### src/rtl/itch_multi_decoder.sv
// ITCH 5.0 multi-type message framer: frames A/X/D/U/E messages from a byte stream,
// emits the raw payload as soon as its length is reached and flags malformed frames.
module itch_multi_decoder #(
  parameter logic [4:0] TYPE_EN = 5'b11111,
  parameter int         MAX_LEN = 36,
  parameter int         COUNT_W = 16
) (
  input  logic                 clk,
  input  logic                 rst,
  input  logic [7:0]           byte_in,
  input  logic                 valid_in,
  output logic                 out_valid,
  output logic [7:0]           out_type,
  output logic [5:0]           out_len,
  output logic [MAX_LEN*8-1:0] out_payload,
  output logic                 packet_invalid,
  output logic [COUNT_W-1:0]   good_count,
  output logic [COUNT_W-1:0]   err_count
);

  localparam int PW = MAX_LEN * 8;

  localparam int LEN_A = TYPE_EN[0] ? 36 : 0;
  localparam int LEN_X = TYPE_EN[1] ? 23 : 0;
  localparam int LEN_D = TYPE_EN[2] ? 19 : 0;
  localparam int LEN_U = TYPE_EN[3] ? 35 : 0;
  localparam int LEN_E = TYPE_EN[4] ? 31 : 0;
  localparam int MAX_AX  = (LEN_A > LEN_X) ? LEN_A : LEN_X;
  localparam int MAX_DU  = (LEN_D > LEN_U) ? LEN_D : LEN_U;
  localparam int MAX_AXDU = (MAX_AX > MAX_DU) ? MAX_AX : MAX_DU;
  localparam int MAX_EN_LEN = (MAX_AXDU > LEN_E) ? MAX_AXDU : LEN_E;

  generate
    if (MAX_LEN < MAX_EN_LEN) begin : g_bad_max_len
      $error("itch_multi_decoder: MAX_LEN smaller than longest enabled message type");
    end
  endgenerate

  typedef enum logic [1:0] {
    GAP_WAIT = 2'd0,
    IDLE     = 2'd1,
    COLLECT  = 2'd2,
    FULL     = 2'd3
  } state_t;

  state_t               state_q, state_d;
  logic [5:0]           cnt_q, cnt_d;
  logic [5:0]           len_q, len_d;
  logic [PW-1:0]        buf_q, buf_d;
  logic                 out_valid_q, out_valid_d;
  logic [7:0]           out_type_q, out_type_d;
  logic [5:0]           out_len_q, out_len_d;
  logic [PW-1:0]        out_payload_q, out_payload_d;
  logic                 packet_invalid_q, packet_invalid_d;
  logic [COUNT_W-1:0]   good_count_q, good_count_d;
  logic [COUNT_W-1:0]   err_count_q, err_count_d;

  // Zero length doubles as "unknown or disabled type".
  function automatic logic [5:0] type_len(input logic [7:0] t);
    case (t)
      8'h41:   type_len = 6'(LEN_A);
      8'h58:   type_len = 6'(LEN_X);
      8'h44:   type_len = 6'(LEN_D);
      8'h55:   type_len = 6'(LEN_U);
      8'h45:   type_len = 6'(LEN_E);
      default: type_len = 6'd0;
    endcase
  endfunction

  logic [5:0] in_len;
  logic       start_msg;
  logic       buf_clr;
  logic       buf_we;
  logic [5:0] wr_idx;

  // Buffer write controls depend only on registered state so the FSM can consume buf_d.
  assign in_len    = type_len(byte_in);
  assign start_msg = (state_q == IDLE) && valid_in && (in_len != 6'd0);
  assign buf_clr   = start_msg;
  assign buf_we    = start_msg || ((state_q == COLLECT) && valid_in);
  assign wr_idx    = (state_q == IDLE) ? 6'd0 : cnt_q;

  generate
    for (genvar gi = 0; gi < MAX_LEN; gi++) begin : g_byte
      assign buf_d[PW-1-8*gi -: 8] =
        (buf_we && (wr_idx == 6'(gi))) ? byte_in :
        (buf_clr ? 8'h00 : buf_q[PW-1-8*gi -: 8]);
    end
  endgenerate

  always_comb begin
    state_d          = state_q;
    cnt_d            = cnt_q;
    len_d            = len_q;
    out_valid_d      = 1'b0;
    packet_invalid_d = 1'b0;
    out_type_d       = out_type_q;
    out_len_d        = out_len_q;
    out_payload_d    = out_payload_q;

    case (state_q)
      GAP_WAIT: begin
        if (!valid_in) state_d = IDLE;
      end
      IDLE: begin
        if (valid_in) begin
          if (in_len != 6'd0) begin
            cnt_d   = 6'd1;
            len_d   = in_len;
            state_d = COLLECT;
          end else begin
            packet_invalid_d = 1'b1;
            state_d          = GAP_WAIT;
          end
        end
      end
      COLLECT: begin
        if (valid_in) begin
          cnt_d = cnt_q + 6'd1;
          if (cnt_q == len_q - 6'd1) begin
            out_valid_d   = 1'b1;
            out_type_d    = buf_q[PW-1 -: 8];
            out_len_d     = len_q;
            out_payload_d = buf_d;
            state_d       = FULL;
          end
        end else begin
          // The dropping cycle already serves as the inter-message gap.
          packet_invalid_d = 1'b1;
          state_d          = IDLE;
        end
      end
      FULL: begin
        if (valid_in) begin
          packet_invalid_d = 1'b1;
          state_d          = GAP_WAIT;
        end else begin
          state_d = IDLE;
        end
      end
      default: state_d = GAP_WAIT;
    endcase

    good_count_d = good_count_q;
    if (out_valid_d && (good_count_q != {COUNT_W{1'b1}}))
      good_count_d = good_count_q + COUNT_W'(1);
    err_count_d = err_count_q;
    if (packet_invalid_d && (err_count_q != {COUNT_W{1'b1}}))
      err_count_d = err_count_q + COUNT_W'(1);
  end

  always_ff @(posedge clk) begin
    if (rst) begin
      state_q          <= GAP_WAIT;
      cnt_q            <= '0;
      len_q            <= '0;
      buf_q            <= '0;
      out_valid_q      <= 1'b0;
      out_type_q       <= '0;
      out_len_q        <= '0;
      out_payload_q    <= '0;
      packet_invalid_q <= 1'b0;
      good_count_q     <= '0;
      err_count_q      <= '0;
    end else begin
      state_q          <= state_d;
      cnt_q            <= cnt_d;
      len_q            <= len_d;
      buf_q            <= buf_d;
      out_valid_q      <= out_valid_d;
      out_type_q       <= out_type_d;
      out_len_q        <= out_len_d;
      out_payload_q    <= out_payload_d;
      packet_invalid_q <= packet_invalid_d;
      good_count_q     <= good_count_d;
      err_count_q      <= err_count_d;
    end
  end

  assign out_valid      = out_valid_q;
  assign out_type       = out_type_q;
  assign out_len        = out_len_q;
  assign out_payload    = out_payload_q;
  assign packet_invalid = packet_invalid_q;
  assign good_count     = good_count_q;
  assign err_count      = err_count_q;

endmodule
### config.mk
export PLATFORM = asap7
export DESIGN_NAME = itch_multi_decoder
export DESIGN_NICKNAME = d
export VERILOG_FILES = /design/src/rtl/itch_multi_decoder.sv
export SDC_FILE = /design/constraint.sdc
export NUM_CORES = 1
export LEC_CHECK = 0
export BUFFER_PORTS_ARGS = -buffer_cell BUFx2_ASAP7_75t_R
export CELL_PAD_IN_SITES_DETAIL_PLACEMENT = 0
export CELL_PAD_IN_SITES_GLOBAL_PLACEMENT = 2
export CORE_MARGIN = 0.75
export CORE_UTILIZATION = 39
export CORNER = TC
export CTS_CLUSTER_SIZE = 30
export DETAILED_ROUTE_END_ITERATION = 10
export GPL_ROUTABILITY_DRIVEN = 0
export HOLD_SLACK_MARGIN = 12.0
export PLACE_DENSITY = 0.87
export SYNTH_ARGS = -nofsm -noshare
export SYNTH_HDL_FRONTEND = slang
export SYNTH_SLANG_ARGS = --single-unit
### constraint.sdc
# times in ps, capacitances in fF
create_clock -name clk -period 400 [get_ports clk]
set_clock_uncertainty 15 [all_clocks]
set_input_delay 20 -clock clk [delete_from_list [all_inputs] [get_ports clk]]
set_output_delay 20 -clock clk [all_outputs]
set_load 5 [all_outputs]
Word level (Yosys, flattened, before mapping)
Index checks and enable logic that the tools add are counted.
W data, S select, Z words.
{"block": "totals", "ff_bits": 638, "inputBits": 11}
{"block": "classes", "addsub": 4, "n_eq_ne": 51, "muxes": 93, "reduce_logical": 50}
{"op": "$mux W8", "count": 72}
{"op": "$eq A6 B5 Y1 const B", "count": 16}
{"op": "$eq A6 B4 Y1 const B", "count": 8}
{"op": "$logic_and A1 B1 Y1", "count": 41}
{"op": "$eq A8 B7 Y1 const B", "count": 5}
{"op": "$add A16 B1 Y16 const B", "count": 2}
{"op": "$ne A16 B16 Y1 const B", "count": 2}
{"op": "$pmux W6 S5", "count": 1}
{"op": "$eq A6 B3 Y1 const B", "count": 4}
{"op": "$eq A6 B6 Y1 const B", "count": 4}
{"op": "$mux W6", "count": 4}
{"op": "$eq A6 B2 Y1 const B", "count": 2}
{"op": "$pmux W6 S2", "count": 1}
{"op": "$mux W2", "count": 5}
{"op": "$reduce_and A3 Y1", "count": 3}
{"op": "$mux W1", "count": 8}
{"op": "$pmux W2 S4", "count": 1}
{"op": "$add A6 B1 Y6 const B", "count": 1}
{"op": "$eq A6 B1 Y1 const B", "count": 1}
{"op": "$eq A6 B6 Y1", "count": 1}
{"op": "$logic_not A6 Y1", "count": 1}
{"op": "$ne A2 B2 Y1 const B", "count": 3}
{"op": "$reduce_bool A6 Y1", "count": 1}
{"op": "$sub A6 B1 Y6 const B", "count": 1}
{"op": "other kinds (9)", "count": 10}

Longest topological paths before layout
Gate-level depths: netlist (run 1).
{"block": "depth", "ltp_word": 7, "ltp_mapped": 11}

Least setup slack after synthesis (run 1)
Ideal clock, no wire load.
{"block": "synth_timing", "path_kind": "register to register", "startpoint": "reg len_q[1]", "endpoint": "reg out_payload_q[74], in the netlist out_payload[74]", "setup_ps": 21.2, "arrival_time_ps": 317.6, "required_ps": 363.8, "slack_ps": 46.2, "stages_incl_launch_ff": 11, "path_buffers": 4, "period_less_slack_ps": 353.8, "path_cell_list": "DFFHQNx1 > BUFx2 > AND4x1 > XNOR2x2 > OR2x2 > OR3x1 > BUFx3 > BUFx3 > BUFx3 > AO21x1 > AOI21x1"}
{"block": "synth_between", "elab_chain_len": 3}
{"element": "start, declared", "line_no": "48", "text": "logic [5:0] len_q, len_d;"}
{"element": "start signal, assigned", "line_no": "168", "text": "len_q <= len_d;"}
{"element": "$sub A6 B1 Y6", "line_no": "120", "text": "if (cnt_q == len_q - 6'd1) begin"}
{"element": "$eq A6 B6 Y1", "line_no": "120"}
{"element": "$reduce_and A3 Y1 (no source line)"}
{"element": "end signal, assigned", "line_no": "173", "text": "out_payload_q <= out_payload_d;"}
{"element": "end, declared", "line_no": "53", "text": "logic [PW-1:0] out_payload_q, out_payload_d;"}
No other way between the ends.
A chain may end at the register's enable or synchronous reset.

Worst setup path after layout (run 1)
{"block": "layout_timing", "startpoint": "reg len_q[3]", "endpoint": "reg out_payload_q[182], in the netlist out_payload[182]"}
The elaborated chain is that of the path after synthesis.

==> reports/metrics.yaml, run 1 <==
placement:
  hpwl_um: 6480
  placed_cell_area_um2: 428
  io_buffers: 346
timing:
  slew_headroom_pct: 36.0
  hold_viol_final: 0
  setup_viol: 0
  fin_crit_sh_pct: 98.9
  fmax_ghz: 2.53
  worst_pin_slew_ps: 205
  rsz0062_at_grt: "yes"
  hold_ws_ps: 24.1
  period_needed_ps: 396
  slew_violations: 0
  fin_tns_setup_ps: 0
power_and_ir_drop:
  internal-power_mw: 2.70
  powerDensity_mw_per_mm2: 7740
  power.leakage_nw: 448
  sw_frac_of_total_pct: 21.9
  p_comb_share_pct: 3.0
  pwr-share-clk_pct: 42.5
  ir_worst_vdd_mv: 4.98
  power.switching_mw: 0.756
  p_seq_share_pct: 54.6
clocking:
  cts.sinks: 636
  clkTransAtPathRegs_ps: 18
  cts_tree: "done"
  htreeDepth: 2
  cts_made_buffers: 37
  cts_buffer_depth: 3
  worstSkewPairLatency_ps: 98
  cts-root-buf: "BUFx8"
detailed_routing:
  m2_length_um: 4170
  drt_wl_total_um: 9640
  route.m3.wl_um: 4530
  vias_per_cell: 7.48
  drt_iter0_markers: 496
  vias: 27000
  route.detailed.drc: 0
  wl_per_cell_um: 2.67
  m4WireLength_um: 680
  ant_nets: 0
  firstDrtPassIters: 5
setup_path:
  worstSetupStartpointType: "flip-flop"
  arrival_ps: 458
  crit_path_cell_trace: "AND4x1, XNOR2x2, OR2x2, OR3x1, BUFx6f, BUFx12f, AO21x1, AOI21x1"
  max_stage_delay_ps: 70
  reg2reg_slack_ps: 4
  worstReg2RegStart: "len_q[3]$_SDFFE_PP0P_"
  r2r_end: "out_payload[182]$_SDFFE_PP0P_"
  critPathRequiredTime_ps: 462
  reg2reg_depth: 8
  end_kind: "flip-flop"
  crit_type: "flip-flop to flip-flop"
  startpoint: "len_q[3]$_SDFFE_PP0P_"
  worstPathMaxFanout: 61
  crit_end: "out_payload[182]$_SDFFE_PP0P_"
  slowest_stage: "DFFHQNx1"
worst_hold_path:
  min_path_cells: 5
  hp-start: "rst"
  worstHoldPathType: "input pin to flip-flop"
yosys:
  synth_area_per_cell_um2: 0.134
  yosysSeqAreaShare_pct: 45.9
  synth.distinct_cells: 37
  syn-num-nets: 3034
  ys_ff_latch: 636
  yosysWarnings: 1
  synth_fa_ha_area_share_pct: 0
  synth_compound_area_share_pct: 24.6
  synth_area_um2: 404
  synth_comb_area_leader: "compound AO/OA/AOI/OAI gates"
  netlist_instances: 3023
  synthSimpleGateAreaFrac_pct: 20.1
  synthXorXnorAreaFrac_pct: 0.400
final_layout:
  layout_common_cells: "636 x DFFHQNx1, 387 x BUFx2, 354 x INVx1"
  diodes: 0
  area_delta_synth_final_pct: 10.6
  final_layout_size_suffix_gt1_share_pct: 26.4
  final_area_um2: 447
  fin_nets: 3300
  final_core_util_pct: 43.2
  final_common_cell: "DFFHQNx1"
  fillCellCount: 5181
global_route:
  grt_pass1_vias: 24300
  grt-ovfl-total: 0
  grt_max_degree: 86
  globalRouteTotalUtil_pct: 9.89
  grt_pass1_wl_um: 14300
floorplanning:
  die_h_um: 33.7
  ios: 347
  dieArea_mm2: 0.00114
  start_util_pct: 39.1
  core_mm2: 0.00103
  die_w_um: 33.7
  fp-row-count: 119
outcome:
  outcome: "finished clean"
job:
  maxCapViolCount: 0
==> state kept, by name (all words and copies together), names as in the netlist <==
register and flops:
cnt_q 6, good_count 16, out_len 5, out_type 8, out_valid 1, err_count 16, len_q 5, packet_invalid 1
buf_q 288, state_q 2, out_payload 288
==> cell type report <==
class | count | area [um^2] | area share (%)
Clock buffer | 59 | 15.1 | 3.38
Clock inverter | 6 | 0.583 | 0.131
Inverter | 357 | 15.7 | 3.50
Multi-Input combinational cell | 1774 | 182 | 40.8
Sequential cell | 636 | 185 | 41.5
Tap cell | 298 | 8.69 | 1.94
Timing Repair Buffer | 483 | 38.9 | 8.70
==> power groups by stage <==
stage	clock network [mW]	logic, mW	registers, mW
6_report	1.47	0.103	1.89
5_1_grt	1.54	0.107	1.88
4_1_cts	1.48	0.103	1.89
3_5_place_dp	0	0.0969	1.95
3_3_place_gp	0	0.0975	1.95
2_1_floorplan	0	0.0819	1.95
==> critical path: cells and delay by family (launching register included) <==
kind            cells  cell delay [ps]
compound gates      2               59
xor+xnor            1               40
simple gates        3              100
flops               1               70
buf+inv             2               50
==> stage by stage <==
step	worst slack (ps)	instances	power, mW
2_1_floorplan	46.2	3023	2.03
3_3_place_gp	21.3	3509	2.05
3_5_place_dp	16.8	3509	2.05
4_1_cts	2.99	3607	3.48
5_1_grt	-1.59	3613	3.52
6_report	4.49	3613	3.46
==> what timing repair did <==
item / in CTS / in global routing
endpoints found under the setup margin: 0 / 83
setup buffers: 0 / 6
hold endpoints to repair: 244 / 0
resized for setup: 0 / 3
hold buffers: 33 / 0
==> cell families after synthesis <==
kind of cell	after synthesis
buffers and inverters	613
and+or+nand+nor	903
AOI/OAI and AO/OA	861
DFF	636
xor gates and xnor gates	10
==> routing by layer <==
layer  vias to the layer above  global-route usage [%]
M1                       10500                       -
M2                       15000                    25.0
M3                        1251                    19.3
M4                         263                    1.96
M5                           2                    1.87
M6                           0                       0
M7                           -                       0
==> how the worst min path moves through the flow <==
| stage | endpoint | slack [ps] |
|---|---|---|
| after floorplan | buf_q[33]$_SDFF_PP0_ | 31 |
| after global placement | out_payload[282]$_SDFFE_PP0P_ | 38 |
| after detailed placement | out_payload[280]$_SDFFE_PP0P_ | 38 |
| after CTS | buf_q[283]$_SDFF_PP0_ | 17 |
| after global routing | buf_q[122]$_SDFF_PP0_ | 21 |
| final | buf_q[168]$_SDFF_PP0_ | 24 |
==> cell usage after synthesis <==
| library cell | instances | area share (%) |
|---|---|---|
| DFFHQNx1 | 636 | 46 |
| INVx1 | 355 | 3.8 |
| AOI21x1 | 304 | 8.8 |
| NOR2x1 | 247 | 5.3 |
| AO21x1 | 221 | 4.8 |
| NAND2x1 | 218 | 4.7 |
| BUFx2 | 182 | 3.3 |
| AND2x2 | 134 | 2.9 |
| OR3x1 | 128 | 2.8 |
| OA21x2 | 117 | 3.0 |
| AOI211x1 | 82 | 3.6 |
| OR4x1 | 68 | 1.7 |
| BUFx3 | 63 | 1.4 |
| AOI22x1 | 56 | 2.0 |
| AND3x1 | 55 | 1.2 |
| OA211x2 | 42 | 1.2 |
| AND4x1 | 20 | 0.51 |
| OAI22x1 | 17 | 0.61 |
| OR2x2 | 10 | 0.22 |
| OA22x2 | 9 | 0.32 |
| OAI21x1 | 8 | 0.23 |
| AND5x1 | 7 | 0.20 |
| BUFx6f | 7 | 0.25 |
| OR5x1 | 7 | 0.20 |
| XNOR2x2 | 6 | 0.24 |
| AO32x1 | 4 | 0.12 |
| NAND3x1 | 3 | 0.12 |
| NOR3x1 | 3 | 0.12 |
| XOR2x2 | 3 | 0.12 |
| BUFx12f | 2 | 0.13 |
| BUFx4f | 2 | 0.058 |
| INVx2 | 2 | 0.029 |
| AND4x2 | 1 | 0.029 |
| AND5x2 | 1 | 0.072 |
| AO22x1 | 1 | 0.032 |
| OR4x2 | 1 | 0.029 |
| XNOR2x1 | 1 | 0.043 |
(Power assumes the default switching activity.)
==> run 2: changes to the inputs <==
--- a/config.mk
+++ b/config.mk
@@ -7,3 +7,2 @@
 export LEC_CHECK = 0
-export BUFFER_PORTS_ARGS = -buffer_cell BUFx2_ASAP7_75t_R
 export CELL_PAD_IN_SITES_DETAIL_PLACEMENT = 0
@@ -11,3 +10,3 @@
 export CORE_MARGIN = 0.75
-export CORE_UTILIZATION = 39
+export CORE_UTILIZATION = 42
 export CORNER = TC
@@ -15,2 +14,3 @@
 export DETAILED_ROUTE_END_ITERATION = 10
+export DONT_BUFFER_PORTS = 1
 export GPL_ROUTABILITY_DRIVEN = 0
--- a/constraint.sdc
+++ b/constraint.sdc
@@ -5,2 +5,2 @@
 set_output_delay 20 -clock clk [all_outputs]
-set_load 5 [all_outputs]
+set_load 1 [all_outputs]
==> reports/metrics.yaml, run 2 (synthesis gave the netlist of run 1 again) <==
power_and_ir_drop:
  p_total_mw: 3.48  # +0.73%
  p_seq_share_pct: 54.1  # -0.5 points
  p_comb_share_pct: 2.8  # -0.2 points
  pwr-share-clk_pct: 43.1  # +0.6 points
  powerDensity_mw_per_mm2: 8230  # +6.4%
  sw_frac_of_total_pct: 22.1  # +0.27 points
  power.switching_mw: 0.771  # +2.0%
  internal-power_mw: 2.71  # +0.38%
  power.leakage_nw: 406  # -9.3%
  ir_worst_vdd_mv: 3.75  # -25%
timing:
  fin_crit_sh_pct: 97.2  # -1.7 points
  hold_ws_ps: 12.4  # -11.8 ps
  slew_headroom_pct: -49.3  # -85 points
  fmax_ghz: 2.57  # +1.8%
  period_needed_ps: 389  # -6.87 ps
  fin_tns_setup_ps: 0  # unchanged
  slew_violations: 94  # +94
  hold_viol_final: 0  # unchanged
  worst_pin_slew_ps: 478  # +273 ps
  setup_viol: 0  # unchanged
  rsz0062_at_grt: "no"
clocking:
  cts_made_buffers: 36  # -2.7%
  htreeDepth: 2  # unchanged
  cts_tree: "done"
  clkTransAtPathRegs_ps: 18  # about the same
  cts-root-buf: "BUFx8"
  cts.sinks: 636  # unchanged
  cts_buffer_depth: 3  # unchanged
  worstSkewPairLatency_ps: 96  # -2 ps
setup_path:
  path_buf_inv: 4  # +2
  slowest_stage: "BUFx2"
  cp.depth: 9  # +1
  max_stage_delay_ps: 98  # +27 ps
  worstSetupStartpointType: "input pin"
  crit_type: "input pin to flip-flop"
  cp_common_cell: "BUFx2"
  cp_top_family: "buffers and inverters"
  crit_path_cell_trace: "BUFx2, BUFx2, INVx1, AND3x1, AO32x1, AOI21x1, BUFx3, AOI22x1, NOR2x1"
  critPathRequiredTime_ps: 460  # -3 ps
  reg2reg_depth: 7  # -1
  end_kind: "flip-flop"
  worstPathMaxFanout: 27  # -56%
  arrival_ps: 448  # -9 ps
placement:
  placed_cells: 3135  # -11%
  hpwl_um: 6220  # -4.0%
  io_buffers: 0  # -100%
  placed_cell_area_um2: 402  # -6.2%
worst_hold_path:
  min_path_cells: 3  # -2
  worstHoldPathType: "input pin to flip-flop"
global_route:
  grt_pass1_wl_um: 14100  # -2.0%
  grt_pass1_vias: 23700  # -2.3%
  grt-ovfl-total: 0  # unchanged
  grt_max_degree: 167  # +94%
  globalRouteTotalUtil_pct: 10.4  # +0.53 points
floorplanning:
  ios: 347  # unchanged
  die_w_um: 32.5  # -3.5%
  fp-row-count: 114  # -4.2%
  dieArea_mm2: 0.00106  # -6.8%
  start_util_pct: 42.4  # +3.3 points
  core_um2: 954  # -7.7%
  die_h_um: 32.5  # -3.5%
detailed_routing:
  firstDrtPassIters: 4  # -1
  vias: 26200  # -3.1%
  route.detailed.drc: 0  # unchanged
  drt_iter0_markers: 650  # +31%
  vias_per_cell: 8.07  # +7.9%
  drt_wl_total_um: 9520  # -1.2%
  ant_nets: 0  # unchanged
  wl_per_cell_um: 2.93  # +10%
job:
  maxCapViolCount: 0  # unchanged
final_layout:
  final_area_um2: 423  # -5.4%
  diodes: 0  # unchanged
  layout_common_cells: "636 x DFFHQNx1, 353 x INVx1, 304 x AOI21x1"
  final_layout_size_suffix_gt1_share_pct: 17.6  # -8.8 points
  final_cells: 3246  # -10%
  fin_nets: 2943  # -11%
  final_common_cell: "DFFHQNx1"
  area_delta_synth_final_pct: 4.64
  fillCellCount: 4499  # -13%
outcome:
  outcome: "finished, violations left"
  violations: "max-slew violations"
## run 2: tightest hold or removal path, delay by kind of cell
kind / cells / cell delay (ps)
buf+inv: 1 / 56
compound gates: 2 / 47
## run 2: metrics by stage
stage	setup slack (ps)	utilization (%)
after CTS	3.34	44.1
after global placement	25.8	42.1
final	11.4	44.3
after global routing	1.18	44.3
after floorplan	46.2	-
after detailed placement	26.4	42.1
## run 2: final timing paths
kind | startpoint | to | slack (ps)
worst max-delay path | byte_in[4] | buf_q[46]$_SDFF_PP0_ | 11
worst min-delay path | byte_in[6] | out_payload[134]$_SDFFE_PP0P_ | 12
worst max register to register | state_q[1]$_SDFFE_PP0P_ | buf_q[55]$_SDFF_PP0_ | 12
worst min register to register | out_type[2]$_SDFFE_PP0P_ | out_type[2]$_SDFFE_PP0P_ | 38
## run 2: power by group through the flow
stage / registers [mW] / clock network (mW) / logic (mW)
floorplan: 1.95 / 0 / 0.0814
global placement: 1.95 / 0 / 0.0626
detailed placement: 1.95 / 0 / 0.0630
CTS: 1.89 / 1.51 / 0.0971
global route: 1.88 / 1.57 / 0.103
finish: 1.88 / 1.50 / 0.0989
## run 2: layout make-up
cell class	instances	area, um^2	share of cell area, %
well taps	286	8.34	1.97
repair buffers	127	13.9	3.28
multi-input cells	1774	183	43.2
clock inverters	12	1.66	0.393
clock buffers	54	15.0	3.54
flip-flops and latches	636	185	43.9
inverters	357	15.7	3.71
## run 2: layer usage
metal / vias to the layer above / share of wire (%) / routed length, um / track usage (%)
M1: 9788 / - / - / -
M2: 14700 / 41 / 3910 / 25.6
M3: 1386 / 48 / 4600 / 20.8
M4: 283 / 7.8 / 746 / 2.41
M5: 4 / 2.7 / 261 / 1.92
M6: 2 / 0 / 0 / 0
M7: - / 0.011 / 1 / 0.0157
## run 2: timing repair
item                                    in CTS  in global routing
hold buffers                                33                  6
setup buffers                                0                  5
endpoints found under the hold margin      607                 52
endpoints found under the setup margin       0                138
==> run 3: changes to the inputs <==
Settings changed: ABC_AREA set to 1, CORE_UTILIZATION 42 to 41, SKIP_CTS_REPAIR_TIMING set to 1.
==> reports/metrics.yaml, run 3 <==
outcome:
  outcome: "finished clean"
yosys:
  yosys.area.top_type: "DFFHQNx1"
  async_flop_share_pct: 0  # unchanged
  netlist_instances: 3957  # +31%
  yosysWarnings: 1  # unchanged
  syn-num-nets: 3968  # +31%
  synthFlopType: "DFFHQNx1"
  synth_common_cells: "911 x NAND2x1, 647 x INVx1, 636 x DFFHQNx1"
  synth_area_per_cell_um2: 0.122  # -8.9%
  yosysTopAreaCellShare_pct: 38.5  # -7.4 points
  synthTopCellsByArea: "DFFHQNx1 39%, NAND2x1 17%, OAI21x1 14%"
  synth.most_common_cell: "NAND2x1"
  ys_ff_latch: 636  # unchanged
  yosysSeqAreaShare_pct: 38.5  # -7.4 points
  synth_area_um2: 482  # +19%
  synth.distinct_cells: 30  # -19%
clocking:
  htreeDepth: 2  # unchanged
  cts_buffer_depth: 3  # unchanged
  cts_tree: "done"
  clkTransAtPathRegs_ps: 20  # +2 ps
  cts-root-buf: "BUFx8"
  cts_made_buffers: 38  # +5.6%
  cts.sinks: 636  # unchanged
  worstSkewPairLatency_ps: 102  # +6 ps
timing:
  hold_viol_final: 0  # unchanged
  rsz0062_at_grt: "yes"
  period_needed_ps: 398  # +9.58 ps
  slew_headroom_pct: 18.6  # +68 points
  hold_ws_ps: 16.4  # +3.97 ps
  fmax_ghz: 2.51  # -2.4%
  slew_violations: 0  # -100%
  fin_crit_sh_pct: 99.6  # +2.4 points
  worst_pin_slew_ps: 261  # -217 ps
  setup_viol: 0  # unchanged
floorplanning:
  fp-row-count: 126  # +11%
  die_h_um: 35.8  # +10%
  die_w_um: 35.8  # +10%
  start_util_pct: 41.4  # -1.0 points
  core_mm2: 0.00116  # +22%
  dieArea_mm2: 0.00128  # +21%
  ios: 347  # unchanged
placement:
  hpwl_um: 7080  # +14%
  placed_cells: 4168  # +33%
  io_buffers: 0  # unchanged
final_layout:
  fin_nets: 3970  # +35%
  final_common_cell: "NAND2x1"
  final_layout_size_suffix_gt1_share_pct: 10.3  # -7.4 points
  final_cells: 4302  # +33%
  fillCellCount: 5938  # +32%
  layout_common_cells: "911 x NAND2x1, 643 x INVx1, 636 x DFFHQNx1"
  diodes: 0  # unchanged
  area_delta_synth_final_pct: 5.98
setup_path:
  cp_top_family: "simple AND/OR/NAND/NOR gates"
  max_stage_delay_ps: 58  # -40 ps
  crit_path_cell_trace: "NAND2x1, NOR2x1, NAND2x1, XOR2x2, NAND3x1, NOR3x2, BUFx10, BUFx6f, OAI21x1, AOI21x1"
  reg2reg_depth: 10  # +3
  arrival_ps: 472  # +23 ps
  slowest_stage: "DFFHQNx1"
  worstSetupStartpointType: "flip-flop"
  critPathRequiredTime_ps: 473  # +14 ps
  reg2reg_slack_ps: 2  # -10 ps
  crit_type: "flip-flop to flip-flop"
  path_buf_inv: 2  # -2
  end_kind: "flip-flop"
  worstPathMaxFanout: 23  # -15%
  r2r_end: "out_payload[158]$_SDFFE_PP0P_"
  worstReg2RegStart: "len_q[1]$_SDFFE_PP0P_"
  cp_common_cell: "NAND2x1"
detailed_routing:
  drt_wl_total_um: 10300  # +7.8%
  wl_per_cell_um: 2.39  # -19%
  route.detailed.drc: 0  # unchanged
  route.m3.wl_um: 4900  # +6.6%
  m2_length_um: 4200  # +7.5%
  vias_per_cell: 6.90  # -15%
  m4WireLength_um: 874  # +17%
  vias: 29700  # +13%
  ant_nets: 0  # unchanged
  drt_iter0_markers: 401  # -38%
  firstDrtPassIters: 3  # -1
global_route:
  globalRouteTotalUtil_pct: 9.52  # -0.90 points
  grt-ovfl-total: 0  # unchanged
  grt_max_degree: 148  # -11%
  grt_pass1_wl_um: 15300  # +8.5%
  grt_pass1_vias: 25800  # +8.7%
worst_hold_path:
  hp-start: "byte_in[3]"
  min_path_cells: 5  # +2
  holdPathEnd: "buf_q[283]$_SDFF_PP0_"
  worstHoldPathType: "input pin to flip-flop"
job:
  maxCapViolCount: 0  # unchanged
power_and_ir_drop:
  power.leakage_nw: 495  # +22%
  ir_worst_vdd_mv: 3.26  # -13%
  p_total_mw: 3.46  # -0.76%
  powerDensity_mw_per_mm2: 6770  # -18%
==> run 3: cell types whose count changed in the layout (fill, tap and decap cells not counted), moves of 67 or more <==
| cell | previous run | this run |
|---|---|---|
| NAND2x1 | 218 | 911 |
| OAI21x1 | 8 | 583 |
| INVx1 | 353 | 643 |
| AO21x1 | 221 | 18 |
| NOR2x1 | 247 | 362 |
| OR3x1 | 127 | 14 |
| OA21x2 | 117 | 6 |
| AND2x2 | 127 | 26 |
| AOI211x1 | 82 | 13 |
| OR4x1 | 68 | 1 |
==> run 3: report_power, final <==
group	internal (mW)	leakage [nW]	switching, mW
registers	1.89	139	0.000710
clock network	0.737	23.1	0.709
logic	0.0248	333	0.0980
==> run 3: area by class of cell <==
type / instances / area (um^2) / share of cell area, %
sequential: 636 / 185 / 36.3
timing repair buffer: 216 / 24.1 / 4.73
inverter: 661 / 29.3 / 5.74
multi-input combinational: 2406 / 247 / 48.3
clock buffer: 53 / 13.8 / 2.70
tap: 316 / 9.21 / 1.81
clock inverter: 14 / 2.08 / 0.408
==> run 3: kinds of logic after synthesis <==
kind of cell / synth area share, %
xor gates and xnor gates: 1.23
DFF: 38.5
AOI/OAI and AO/OA: 23.8
and+or+nand+nor: 26.1
buffers and inverters: 10.3
==> run 3: worst max-delay path by stage <==
stage	start	end	depth (start not counted)
floorplan	state_q[1]$_SDFFE_PP0P_	out_payload[184]$_SDFFE_PP0P_	10
global placement	len_q[1]$_SDFFE_PP0P_	out_payload[138]$_SDFFE_PP0P_	10
detailed placement	len_q[3]$_SDFFE_PP0P_	out_payload[138]$_SDFFE_PP0P_	11
CTS	len_q[3]$_SDFFE_PP0P_	out_payload[133]$_SDFFE_PP0P_	10
global route	len_q[1]$_SDFFE_PP0P_	out_payload[120]$_SDFFE_PP0P_	10
finish	len_q[1]$_SDFFE_PP0P_	out_payload[158]$_SDFFE_PP0P_	10
==> run 3: routing by layer <==
layer,up-vias,track usage (%)
M1,12000,-
M4,263,3.24
M5,2,1.83
M2,16200,22.7
M7,-,0
M6,0,0
M3,1140,18.7
==> run 3: tightest hold or removal path: stages <==
cell,delay (ps)
BUFx2,16
BUFx2,24
INVx2,14
BUFx3,37
AOI211x1,26
==> run 3: per-stage QoR <==
| stage | setup TNS (ps) | util, % | setup slack, ps | area [um^2] |
|---|---|---|---|---|
| 3_3_place_gp | 0 | 41.9 | 22.4 | 488 |
| 5_1_grt | -167 | 43.8 | -5.15 | 510 |
| 2_1_floorplan | 0 | - | 39.0 | 482 |
| 4_1_cts | 0 | 43.3 | 10.4 | 504 |
| 6_report | 0 | 43.8 | 1.78 | 510 |
| 3_5_place_dp | 0 | 41.9 | 19.8 | 488 |
